[src/rtl/uart_tx.sv]
// uart_tx: UART transmitter, 8 data bits LSB first, optional parity, 1 stop bit.
// Ports:
//   clk    in   system clock, rising edge
//   rst    in   synchronous active-high reset
//   tx_en  in   enables acceptance of new frames (never aborts a running frame)
//   start  in   send request, sampled every clock
//   data   in   byte to send, latched on the accept edge
//   TX     out  serial line, idle high, registered
//   busy   out  frame in progress, registered
//   done   out  one-cycle pulse at frame completion, registered
module uart_tx #(
  parameter int unsigned CLK_FREQ   = 100_000_000,
  parameter int unsigned BAUD       = 9600,
  parameter int unsigned PARITY_EN  = 0,
  parameter int unsigned PARITY_ODD = 0
) (
  input  logic       clk,
  input  logic       rst,
  input  logic       tx_en,
  input  logic       start,
  input  logic [7:0] data,
  output logic       TX,
  output logic       busy,
  output logic       done
);

  localparam int unsigned BIT_PERIOD = CLK_FREQ / BAUD;
  localparam int unsigned CNT_W      = (BIT_PERIOD > 1) ? $clog2(BIT_PERIOD) : 1;
  localparam logic [CNT_W-1:0] CNT_LAST = CNT_W'(BIT_PERIOD - 1);

  typedef enum logic [2:0] {
    IDLE   = 3'd0,
    START  = 3'd1,
    DATA   = 3'd2,
    PARITY = 3'd3,
    STOP   = 3'd4
  } state_e;

  state_e           state_q, state_d;
  logic [CNT_W-1:0] cnt_q, cnt_d;
  logic [2:0]       idx_q, idx_d;
  logic [7:0]       shreg_q, shreg_d;
  logic             par_q, par_d;
  logic             tx_q, tx_d;
  logic             busy_q, busy_d;
  logic             done_q, done_d;
  logic             bit_end;

  assign bit_end = (cnt_q == CNT_LAST);

  // State and output registers; outputs are loaded with the value for the
  // state being entered so TX changes exactly on bit boundaries.
  always_ff @(posedge clk) begin
    if (rst) begin
      state_q <= IDLE;
      cnt_q   <= '0;
      idx_q   <= '0;
      shreg_q <= '0;
      par_q   <= 1'b0;
      tx_q    <= 1'b1;
      busy_q  <= 1'b0;
      done_q  <= 1'b0;
    end else begin
      state_q <= state_d;
      cnt_q   <= cnt_d;
      idx_q   <= idx_d;
      shreg_q <= shreg_d;
      par_q   <= par_d;
      tx_q    <= tx_d;
      busy_q  <= busy_d;
      done_q  <= done_d;
    end
  end

  // Next-state and next-output logic.
  always_comb begin
    state_d = state_q;
    cnt_d   = cnt_q;
    idx_d   = idx_q;
    shreg_d = shreg_q;
    par_d   = par_q;
    tx_d    = tx_q;
    busy_d  = busy_q;
    done_d  = 1'b0;

    // Baud counter runs in every non-idle state and reloads at each bit boundary.
    if (state_q != IDLE) begin
      cnt_d = bit_end ? '0 : cnt_q + CNT_W'(1);
    end

    case (state_q)
      IDLE: begin
        cnt_d  = '0;
        tx_d   = 1'b1;
        busy_d = 1'b0;
        if (tx_en && start) begin
          state_d = START;
          shreg_d = data;
          par_d   = (^data) ^ (PARITY_ODD != 0);
          tx_d    = 1'b0;
          busy_d  = 1'b1;
        end
      end
      START: begin
        if (bit_end) begin
          state_d = DATA;
          idx_d   = '0;
          tx_d    = shreg_q[0];
          shreg_d = {1'b0, shreg_q[7:1]};
        end
      end
      DATA: begin
        if (bit_end) begin
          idx_d = idx_q + 3'd1;
          if (idx_q == 3'd7) begin
            if (PARITY_EN != 0) begin
              state_d = PARITY;
              tx_d    = par_q;
            end else begin
              state_d = STOP;
              tx_d    = 1'b1;
            end
          end else begin
            tx_d    = shreg_q[0];
            shreg_d = {1'b0, shreg_q[7:1]};
          end
        end
      end
      PARITY: begin
        if (bit_end) begin
          state_d = STOP;
          tx_d    = 1'b1;
        end
      end
      STOP: begin
        if (bit_end) begin
          state_d = IDLE;
          tx_d    = 1'b1;
          busy_d  = 1'b0;
          done_d  = 1'b1;
        end
      end
      default: begin
        state_d = IDLE;
        tx_d    = 1'b1;
        busy_d  = 1'b0;
      end
    endcase
  end

  assign TX   = tx_q;
  assign busy = busy_q;
  assign done = done_q;

endmodule

[config.mk]
export PLATFORM = asap7
export DESIGN_NAME = uart_tx
export DESIGN_NICKNAME = d
export VERILOG_FILES = /design/src/rtl/uart_tx.sv
export SDC_FILE = /design/constraint.sdc
export NUM_CORES = 1
export LEC_CHECK = 0
export BUFFER_PORTS_ARGS = -buffer_cell BUFx2_ASAP7_75t_R
export CAP_MARGIN = 20
export CORE_AREA = 1 1 7.5 7.7
export CORNER = BC
export CTS_CLUSTER_DIAMETER = 5
export CTS_CLUSTER_SIZE = 20
export DETAILED_ROUTE_END_ITERATION = 8
export DIE_AREA = 0 0 8.5 8.7
export PLACE_DENSITY_LB_ADDON = 0.12
export SLEW_MARGIN = 25
export SYNTH_ARGS = -nofsm -noshare
export SYNTH_HDL_FRONTEND = slang
export SYNTH_SLANG_ARGS = --single-unit
export TNS_END_PERCENT = 20
[constraint.sdc]
# times in ps, capacitances in fF
create_clock -name clk -period 250 [get_ports clk]
set_input_delay 50 -clock clk [delete_from_list [all_inputs] [get_ports clk]]
set_output_delay 50 -clock clk [all_outputs]
set_load 10 [all_outputs]
Yosys cells after proc, flatten, opt, wreduce, memory -nomap -nowiden
Cells that the tools add are included.
{"block": "totals", "elab_cells": 64, "mem_count": 0, "inputBits": 12, "latch_bits": 0, "romBits": 0, "ram_bits": 0, "ff_bits": 31}
{"block": "op_classes", "n_reduce_logical": 14, "n_mux": 25, "n_eq_ne": 14, "div_mod_pow": 0, "n_shift": 0, "magnitude_cmp": 0, "n_addsub": 2, "mul": 0, "bitwise_logic": 2}
{"operator": "$mux 8", "count": 4}
{"operator": "$pmux 8 s3", "count": 1}
{"operator": "$mux 3", "count": 7}
{"operator": "$pmux 3 s5", "count": 1}
{"operator": "$add 14x1->14 const B", "count": 1}
{"operator": "$eq 14x14->1 const B", "count": 1}
{"operator": "$mux 14", "count": 1}
{"operator": "$ne 2x2->1 const B", "count": 7}
{"operator": "$mux 1", "count": 8}
{"operator": "$eq 3x2->1 const B", "count": 2}
{"operator": "$eq 3x3->1 const B", "count": 2}
{"operator": "$pmux 3 s2", "count": 1}
{"operator": "$reduce_and 3->1", "count": 2}
{"operator": "$reduce_and 6->1", "count": 1}
{"operator": "$reduce_bool 3->1", "count": 2}
{"operator": "$reduce_or 2->1", "count": 3}
{"operator": "$reduce_and 5->1", "count": 1}
{"operator": "$pmux 1 s4", "count": 1}
{"operator": "$add 3x1->3 const B", "count": 1}
{"operator": "$eq 3x1->1 const B", "count": 1}
{"operator": "$logic_not 3->1", "count": 1}
{"operator": "$pmux 1 s3", "count": 1}
{"operator": "$reduce_or 3->1", "count": 1}
{"operator": "$ne 2x1->1 const B", "count": 1}
{"operator": "other kinds (4)", "count": 5}

Longest topological paths before layout
Gate-level depths: netlist of the first run.
{"block": "logic_depth", "depth_word": 4, "ltp_mapped": 7}

Worst setup path after synthesis of the first run
Ideal clock, no wire load.
{"block": "synth_timing", "path_kind": "reg2reg", "from": "reg cnt_q[0]", "to": "reg done_q (netlist: done)", "t_arrival_ps": 209.9, "t_required_ps": 234.9, "stages_incl_launch_ff": 8, "period_less_slack_ps": 225.0, "setup_ps": 15.1, "path_slack_ps": 25.0, "n_path_buf": 2, "cell_sequence": "DFFHQNx1 -> OR4x2 -> OR5x1 -> OR2x2 -> BUFx6f -> BUFx6f -> OR4x1 -> INVx1"}
{"block": "synth_via", "elab_chain_cells": 2}
{"item": "start: declaration", "line_no": "40", "text": "logic [CNT_W-1:0] cnt_q, cnt_d;"}
{"item": "start signal: assignment", "line_no": "65", "text": "cnt_q <= cnt_d;"}
{"item": "$eq 14x14->1", "line_no": "49", "text": "assign bit_end = (cnt_q == CNT_LAST);"}
{"item": "$mux 1", "line_no": "136", "text": "if (bit_end) begin"}
{"item": "end signal: assignment", "line_no": "71", "text": "done_q <= done_d;"}
{"item": "end: declaration", "line_no": "46", "text": "logic done_q, done_d;"}
No other way between the ends.
A chain may end at the register's enable or synchronous reset.

Worst setup path after layout of the first run
{"block": "layout_timing", "from": "reg cnt_q[0]", "to": "reg shreg_q[0]"}
{"block": "layout_via", "elab_chain_cells": 3, "elab_cells_between_ends": 4, "cone_classes": "eq/ne (3); reduce/logical (1)"}
{"item": "$eq 14x14->1 *", "line_no": "49"}
{"item": "$ne 2x2->1 (no line)"}
{"item": "$reduce_and 5->1 (no line) *"}
{"item": "end signal: assignment", "line_no": "67", "text": "shreg_q <= shreg_d;"}
{"item": "end: declaration", "line_no": "42", "text": "logic [7:0] shreg_q, shreg_d;"}
Every way passes the cells marked *; elsewhere a longest branch is shown, timed or not.

==> results of run 1 <==
[per-stage QoR]
step | instance area, um2 | cells | setup WS (ps)
6_report | 26.5 | 242 | 20.1
5_1_grt | 26.5 | 242 | 15.8
4_1_cts | 26.5 | 242 | 21.5
3_5_place_dp | 26.0 | 235 | 23.4
3_3_place_gp | 26.0 | 235 | 25.2
2_1_floorplan | 24.0 | 179 | 25.0
[flip-flops by register name, indices dropped and copies added (netlist names)]
register / flops
TX: 1
busy: 1
cnt_q: 14
done: 1
idx_q: 3
shreg_q: 8
state_q: 3
[where the power goes]
part	internal (mW)	total, mW	switching [mW]
combinational	0.0316	0.0708	0.0391
clock	0.0342	0.0971	0.0630
sequential	0.195	0.201	0.00583
total	0.261	0.369	0.108
[how the worst min path moves through the flow]
stage / from / to / cells past startpoint
after global routing: rst / state_q[2] / 2
after floorplan: idx_q[2] / idx_q[2] / 2
after CTS: rst / state_q[2] / 2
after detailed placement: idx_q[2] / idx_q[2] / 2
final: rst / idx_q[0] / 2
after global placement: idx_q[2] / idx_q[2] / 2
[final cells by class]
class / instances / area share (%)
clock buffer: 6 / 1.65
clock inverter: 1 / 0.275
inverter: 14 / 2.31
multi-input combinational: 123 / 50.6
sequential: 31 / 34.1
tap: 48 / 5.29
timing repair buffer: 19 / 5.73
[routing by layer]
| metal | routed length [um] | part of all wire, % | vias up | track usage [%] |
|---|---|---|---|---|
| M7 | 0 | 0 | - | 0 |
| M6 | 0 | 0 | 0 | 0 |
| M5 | 11 | 2.8 | 0 | 2.72 |
| M4 | 33 | 8.5 | 17 | 3.03 |
| M3 | 193 | 50 | 79 | 13.5 |
| M2 | 147 | 38 | 860 | 14.6 |
| M1 | - | - | 669 | - |
[critical path, delay by kind of cell, from the launching register on]
| kind | cells | cell delay, ps |
|---|---|---|
| AO/OA/AOI/OAI | 2 | 33 |
| buffers and inverters | 1 | 21 |
| flip-flops | 1 | 51 |
| AND/OR/NAND/NOR | 3 | 109 |
[synth_stat cells]
| cell type | number | area, um2 |
|---|---|---|
| NAND3x1 | 2 | 0.321 |
| BUFx6f | 2 | 0.292 |
| OA211x2 | 8 | 0.933 |
| AOI21x1 | 3 | 0.350 |
| XOR2x2 | 6 | 0.962 |
| XNOR2x2 | 2 | 0.321 |
| BUFx2 | 8 | 0.583 |
| OAI21x1 | 4 | 0.467 |
| OA22x2 | 1 | 0.146 |
| OR4x1 | 7 | 0.714 |
| AND3x1 | 15 | 1.31 |
| OR4x2 | 1 | 0.117 |
| OA33x2 | 1 | 0.146 |
| AND5x1 | 1 | 0.117 |
| AO22x1 | 1 | 0.131 |
| OR3x1 | 7 | 0.612 |
| NOR3x1 | 2 | 0.321 |
| OA21x2 | 14 | 1.43 |
| AND4x1 | 3 | 0.306 |
| NOR2x1 | 6 | 0.525 |
| OR5x1 | 5 | 0.583 |
| AO21x1 | 4 | 0.350 |
| INVx1 | 14 | 0.612 |
| DFFHQNx1 | 31 | 9.04 |
| OR2x2 | 2 | 0.175 |
| AND2x2 | 5 | 0.437 |
| NAND2x1 | 16 | 1.40 |
| AOI211x1 | 7 | 1.22 |
| BUFx4 | 1 | 0.102 |
[logic make-up (layout without fill, tap and decap cells)]
group	Yosys count	in the layout	share of synthesized area [%]
simple gates	72	72	28.9
compound gates	43	43	21.5
buf+inv	25	40	6.61
flops	31	31	37.6
xor+xnor	8	8	5.34
==> run_results.csv, run 1 <==
group,metric,value,unit
synth,ys_seq_area_share,37.6,%
cts,cts.htree.levels,2,
cts,cts_tree,"built",
finish,nFillCells,209,
timing,worst_pin_slew,70.8,ps
power_and_ir_drop,irDropWorstVdd,0.00228,V
route,dr.pass1.iters,4,
finish,seq_area,9.04,um2
route,drt_iter0_markers,18,
cts,insertion_delay,37,ps
die,num_rows,24,
timing,timing.final.crit_share,92.0,%
synth,ys_warn_count,1,
cts,clk_pin_slew,21,ps
setup_path,worstReg2RegStart,"cnt_q[0]",
setup_path,worstPathRequired,275,ps
route,drc,0,
global_route,grt.total_usage,6.91,%
place,dp_hpwl,288,um
setup_path,cp-endpoint,"shreg_q[0]",
global_route,grt_pass1_wl,646,um
synth,syn_nets,191,
global_route,grt_max_degree,18,
timing,fmax,4350,MHz
die,die_h,8.70,um
cts,clock_path_buffers,2,
finish,final_common_cell,"DFFHQNx1",
synth,syn_avg_cell_area,0.134,um2
finish,drive_gt1_share,34.0,%
synth,postSynthCellCount,179,
power_and_ir_drop,finalPower,0.369,mW
status,status,"complete, no violations",
finish,areaGrowthSynthToFinish,10.2,%
synth,ys_ff_latch,31,
route,vias_per_cell,6.71,
setup_path,rrSetupSlack,20,ps
global_route,first_global_vias,1516,
setup_path,cp_max_fo,12,
setup_path,start_kind,"register",
timing,slew_viol_final,0,
finish,final_cell_mix,"DFFHQNx1, BUFx2, NAND2x1, AND3x1",
cts,cts-buffers-inserted,5,
place,routabilityCongestion,0.504,
setup_path,critical_path.startpoint,"cnt_q[0]",
job,max_cap_violations,0,
finish,multiInputGateArea,13.4,um2
place,port_buffers,14,
timing,fin_skew,3.12,ps
finish,diodes,0,
cts,postCtsHoldBufs,0,
die,dieWidth,8.50,um
route,via_count,1625,
cts,clock_sinks,31,
route,antenna_left,0,
power_and_ir_drop,pwr_density_cell,13900,nW/um2
timing,finalHoldViolCount,0,
setup_path,cp-end-kind,"register",
cts,root_buffer,"BUFx2",
timing,setup_viol,0,
timing,rsz0062_at_grt,"false",
setup_path,path_cells,"OR4x2 > OR5x1 > OR2x2 > BUFx6f > OA211x2 > AOI211x1",
synth,syn_area,24.0,um2
synth,yosysUniqueCellTypes,29,
cts,cts_setup_buffers,0,
timing,timing.final.crit_period,230,ps
die,io_pins,15,
route,post_drt_wl_per_cell,1.60,um
global_route,grt.overflow.total,0,
timing,hold_ws,36.9,ps
timing,slew_headroom,77.9,%
die,die_area,74.0,um2
cts,cts_resized,0,
setup_path,setup.worst_path.class,"reg2reg",
power_and_ir_drop,leakagePower,15.6,nW
setup_path,slowest_delay,51,ps
finish,fin_util,63.6,%
die,core_area,41.6,um2
setup_path,reg2reg_to,"shreg_q[0]",
timing,tns,0,ps
setup_path,rr_worst_depth,6,
die,initial_core_util,57.7,%
finish,fin_nets,206,
setup_path,slowest_stage,"DFFHQNx1",
route,routed_wl,386,um
setup_path,worstPathArrival,255,ps
min_path,hold_class,"in2reg",
(Power assumes the default switching activity.)
==> inputs of run 2 (changes only) <==
--- a/config.mk
+++ b/config.mk
@@ -5,14 +5,15 @@
 export SDC_FILE = /design/constraint.sdc
 export NUM_CORES = 1
 export LEC_CHECK = 0
+export ABC_AREA = 1
 export BUFFER_PORTS_ARGS = -buffer_cell BUFx2_ASAP7_75t_R
 export CAP_MARGIN = 20
-export CORE_AREA = 1 1 7.5 7.7
+export CORE_AREA = 1 1 8.3 8.5
 export CORNER = BC
 export CTS_CLUSTER_DIAMETER = 5
 export CTS_CLUSTER_SIZE = 20
 export DETAILED_ROUTE_END_ITERATION = 8
-export DIE_AREA = 0 0 8.5 8.7
+export DIE_AREA = 0 0 9.3 9.5
 export PLACE_DENSITY_LB_ADDON = 0.12
 export SLEW_MARGIN = 25
 export SYNTH_ARGS = -nofsm -noshare
==> run 2 against run 1 <==
Compared with the run above: routed wire length increased by 29%; non-clock buffer count up 1; maximum frequency grew 5.1%; sequential power rose by 5%; total power rose by 36%; global-route usage is 0.61 points higher; clock power rose by 39%; synthesized area grew 31%; cell area grew 31%.
==> run_results.csv, run 2 <==
group,metric,value,unit
status,status,"complete, no violations",
synth,ys_ff_latch,31,
route,drt_iter0_markers,20,
route,antenna_left,0,
synth,yosysTopAreaCellShare,28.7,%
setup_path,critPathTopFamily,"simple AND/OR/NAND/NOR gates",
synth,synth_top_cell_by_area,"DFFHQNx1",
finish,reg.largest.list,"cnt_q x14, shreg_q x8",
synth,ys_warn_count,1,
timing,timing.final.crit_period,219,ps
setup_path,rr_worst_depth,7,
min_path,hold_class,"in2reg",
cts,postCtsHoldBufs,0,
setup_path,start_kind,"register",
timing,fin_skew,3.35,ps
place,placed_area,33.8,um2
synth,async_flop_share,0,%
power_and_ir_drop,pwr_density_cell,14500,nW/um2
timing,tns,0,ps
die,dieWidth,9.30,um
cts,cts_setup_buffers,0,
place,dp_hpwl,388,um
setup_path,cp_max_fo,9,
timing,finalHoldViolCount,0,
timing,setup_viol,0,
route,via_count,2064,
global_route,grt_max_degree,16,
route,routed_wl,499,um
synth,synth_flop_cell,"DFFHQNx1",
cts,clk_pin_slew,25,ps
place,routabilityCongestion,0.550,
min_path,hold_path_end,"shreg_q[7]",
timing,slew_viol_final,0,
min_path,worstHoldStart,"data[7]",
die,die_h,9.50,um
die,num_rows,27,
timing,slew_headroom,74.2,%
setup_path,reg2reg_to,"TX",
finish,drive_gt1_share,20.0,%
synth,postSynthCellCount,254,
job,max_cap_violations,0,
setup_path,worstPathArrival,245,ps
setup_path,setup.worst_path.class,"reg2reg",
cts,cts-buffers-inserted,5,
setup_path,cp-end-kind,"register",
power_and_ir_drop,irDropWorstVdd,0.00332,V
setup_path,slowest_stage,"DFFHQNx1",
die,initial_core_util,59.6,%
setup_path,slowest_delay,64,ps
finish,top_register,"cnt_q",
cts,insertion_delay,38,ps
setup_path,worstReg2RegStart,"state_q[2]",
finish,stdcell_area,34.6,um2
cts,cts_resized,0,
finish,diodes,0,
min_path,min_path_cells,3,
die,core_area,52.8,um2
finish,fin_nets,286,
die,io_pins,15,
power_and_ir_drop,finalPower,0.503,mW
finish,largest_reg_flops,14,
finish,final_common_cell,"NOR2x1",
route,vias_per_cell,6.27,
cts,clock_sinks,31,
synth,synth_common_cells,"NOR2x1, INVx1, DFFHQNx1, NAND2x1, OAI21x1",
synth,syn_area,31.5,um2
route,drc,0,
synth,syn_nets,266,
route,dr.pass1.iters,4,
synth,ys_seq_area_share,28.7,%
synth,syn_avg_cell_area,0.124,um2
power_and_ir_drop,leakagePower,20.3,nW
synth,yosysUniqueCellTypes,25,
cts,root_buffer,"BUFx2",
setup_path,worstPathRequired,277,ps
finish,final_cell_mix,"NOR2x1, INVx1, DFFHQNx1, NAND2x1, OAI21x1",
timing,timing.final.crit_share,87.5,%
place,port_buffers,14,
synth,synth.most_common_cell,"NOR2x1",
finish,areaGrowthSynthToFinish,9.96,%
timing,hold_ws,27.6,ps
synth,netlist_top_cells_area,"DFFHQNx1, NAND3x1, OAI21x1",
cts,clock_path_buffers,2,
die,die_area,88.4,um2
timing,fmax,4570,MHz
global_route,grt_pass1_wl,829,um
timing,worst_pin_slew,82.6,ps
cts,cts.htree.levels,2,
finish,fin_util,65.6,%
setup_path,path_cells,"NAND2x2 > NOR2x2 > NAND2x2 > INVx2 > OAI21x1 > OAI21x1 > NAND3x1",
setup_path,path_buf_inv,1,
setup_path,rrSetupSlack,31,ps
timing,rsz0062_at_grt,"false",
global_route,grt.total_usage,7.53,%
route,post_drt_wl_per_cell,1.52,um
global_route,grt.overflow.total,0,
global_route,first_global_vias,1843,
cts,cts_tree,"built",
run 2: cell types whose count changed after synthesis, sizes merged, moves of 8 or more:
cell,before,now
OA211,8,0
AND3,15,7
INV,14,39
NAND3,2,23
OA21,14,3
NOR2,6,40
AOI21,3,20
NAND2,16,33
OAI21,4,28
run 2: how the worst max path moves through the flow:
stage / from / to / cells past startpoint
after floorplan: state_q[1] / TX / 7
after detailed placement: state_q[1] / TX / 7
after global routing: state_q[2] / TX / 7
after global placement: state_q[1] / TX / 7
final: state_q[2] / TX / 7
after CTS: state_q[2] / TX / 7
run 2: final cells by class:
cell class,count,area [um2]
fillers,315,18.2
multi-input cells,177,19.8
inverters,39,1.82
well taps,54,1.57
flip-flops and latches,31,9.04
repair buffers,20,1.55
clock inverters,1,0.0729
clock buffers,7,0.714
run 2: metal layers:
layer,GRT usage [%],routed length (um),vias up
M1,-,-,852
M2,18.3,224,1126
M3,13.4,223,74
M4,2.43,37,12
M5,2.65,14,0
M6,0,0,0
M7,0,0,-
run 2: kinds of logic (layout without fill, tap and decap cells):
logic type / Yosys count / in the layout / share of synthesized area, %
buffers and inverters: 46 / 67 / 8.25
flip-flops: 31 / 31 / 28.7
AO/OA/AOI/OAI: 56 / 56 / 20.3
XOR/XNOR: 4 / 4 / 2.04
AND/OR/NAND/NOR: 117 / 117 / 40.6
run 2: metrics by stage:
stage	setup slack [ps]	cells
detailed placement	37.3	321
CTS	33.1	329
floorplan	49.7	254
global route	23.2	329
finish	31.3	329
global placement	39.2	321
run 2: worst min-delay path: cells and delay by family:
family,cells,cell delay (ps)
compound gates,1,8
buf+inv,1,11
simple gates,1,9
run 2: power by group:
group          switching, mW  internal (mW)
Sequential           0.00802          0.203
Combinational          0.110         0.0464
Clock                 0.0697         0.0655
==> inputs of run 3 (changes only) <==
--- a/config.mk
+++ b/config.mk
@@ -14,7 +14,7 @@
 export CTS_CLUSTER_SIZE = 20
 export DETAILED_ROUTE_END_ITERATION = 8
 export DIE_AREA = 0 0 9.3 9.5
-export PLACE_DENSITY_LB_ADDON = 0.12
+export PLACE_DENSITY_LB_ADDON = 0.1
 export SLEW_MARGIN = 25
 export SYNTH_ARGS = -nofsm -noshare
 export SYNTH_HDL_FRONTEND = slang
==> run 3 against run 2 <==
Compared with the run above: clock skew is 0.18 ps higher; sequential cell count stayed put; cell area is 1.7% higher; clock power is 73% higher; setup slack better by 1.1 ps; global-route usage is 0.20 points higher; sequential share of layout area is 0.44 points lower; critical path depth stayed put.
==> run_results.csv, run 3 (synthesis gave the netlist of run 2 again) <==
group,metric,value,unit
timing,rsz0062_at_grt,"false",
setup_path,worstPathRequired,280,ps
cts,root_buffer,"BUFx2",
finish,seq_area,9.04,um2
cts,cts-buffers-inserted,5,
place,port_buffers,14,
timing,fin_skew,3.53,ps
setup_path,worstPathArrival,248,ps
finish,diodes,0,
place,routabilityCongestion,0.560,
route,drc,0,
setup_path,start_kind,"register",
min_path,hold_class,"in2reg",
setup_path,reg2reg_to,"TX",
die,io_pins,15,
global_route,first_global_vias,1961,
power_and_ir_drop,pwr_density_cell,17100,nW/um2
setup_path,worstReg2RegStart,"state_q[1]",
setup_path,cp-end-kind,"register",
cts,clock_sinks,31,
route,vias_per_cell,6.15,
global_route,gr-usage-m3,16.9,%
cts,cts_tree,"built",
timing,finalHoldViolCount,0,
setup_path,rr_worst_depth,7,
finish,nFillCells,303,
route,dr.pass1.iters,3,
global_route,busiest_layer,"M3",
setup_path,cp_max_fo,9,
finish,largest_reg_flops,14,
timing,setup_viol,0,
die,die_h,9.50,um
setup_path,setup.worst_path.class,"reg2reg",
die,core_area,52.8,um2
finish,multiInputGateArea,19.8,um2
die,initial_core_util,59.6,%
global_route,grt.total_usage,7.73,%
timing,tns,0,ps
finish,final_cell_mix,"NOR2x1, INVx1, DFFHQNx1, NAND2x1, OAI21x1",
route,via_count,2016,
timing,slew_headroom,75.5,%
global_route,grt_pass1_wl,856,um
die,die_area,88.4,um2
job,max_cap_violations,0,
cts,cts_setup_buffers,0,
route,drt_iter0_markers,18,
finish,fin_util,66.7,%
finish,drive_gt1_share,19.7,%
global_route,grtUsagem4,1.93,%
power_and_ir_drop,irDropWorstVdd,0.00331,V
finish,top_register,"cnt_q",
setup_path,rrSetupSlack,32,ps
global_route,m2_usage,15.8,%
cts,clk_pin_slew,25,ps
finish,areaGrowthSynthToFinish,11.9,%
timing,timing.final.crit_share,87.0,%
cts,insertion_delay,38,ps
setup_path,critical_path.startpoint,"state_q[1]",
power_and_ir_drop,leakagePower,20.9,nW
place,dp_hpwl,398,um
timing,slew_viol_final,0,
die,num_rows,27,
global_route,grt_max_degree,16,
cts,clock_path_buffers,2,
route,routed_wl,507,um
finish,final_common_cell,"NOR2x1",
route,post_drt_wl_per_cell,1.55,um
setup_path,cp-endpoint,"TX",
timing,worst_pin_slew,78.3,ps
timing,timing.final.crit_period,218,ps
finish,fin_nets,285,
global_route,grt.overflow.total,0,
finish,reg.largest.list,"cnt_q x14, shreg_q x8",
die,dieWidth,9.30,um
cts,cts_resized,0,
status,status,"complete, no violations",
cts,postCtsHoldBufs,0,
cts,cts.htree.levels,2,
route,antenna_left,0,
timing,fmax,4600,MHz
run 3: cell type report:
class | count | share of cell area, %
inverter | 39 | 5.18
tap | 54 | 4.47
timing repair buffer | 19 | 4.14
sequential | 31 | 25.7
multi-input combinational | 177 | 56.3
clock buffer | 8 | 4.18
run 3: through the flow:
step                setup WS, ps  hold slack (ps)  instances  area, um2  power [mW]
floorplan                   49.7             43.5        254       31.5       0.355
detailed placement          34.5             44.1        320       33.7       0.374
global placement            36.9             43.3        320       33.7       0.374
finish                      32.4             26.9        328       35.2       0.601
CTS                         33.1             26.0        328       35.2       0.602
global route                24.1             25.8        328       35.2       0.615
run 3: critical path: stages (launching register included):
cell and delay (ps):
DFFHQNx1 64, NAND2x2 26, NOR2x2 21, NAND2x2 21
INVx2 9, OAI21x1 38, OAI21x1 15, NAND3x1 11
run 3: power breakdown:
| part | switching [mW] | leakage (nW) | internal [mW] |
|---|---|---|---|
| logic | 0.110 | 14.5 | 0.0456 |
| registers | 0.00800 | 5.07 | 0.203 |
| clock network | 0.0743 | 1.36 | 0.160 |
| total | 0.192 | 20.9 | 0.408 |
run 3: how the worst min path moves through the flow:
stage,startpoint,to,slack [ps],cells after the start
2_1_floorplan,cnt_q[1],cnt_q[1],43,2
3_3_place_gp,busy,busy,43,3
3_5_place_dp,busy,busy,44,3
4_1_cts,data[7],shreg_q[7],26,3
5_1_grt,data[7],shreg_q[7],26,3
6_report,data[7],shreg_q[7],27,3
run 3: per-layer routing:
metal	part of all wire (%)	routed length, um	vias to the layer above
M1	-	-	850
M2	39	196	1085
M3	53	270	62
M4	4.7	24	19
M5	3.2	16	0
M6	0	0	0
M7	0	0	-
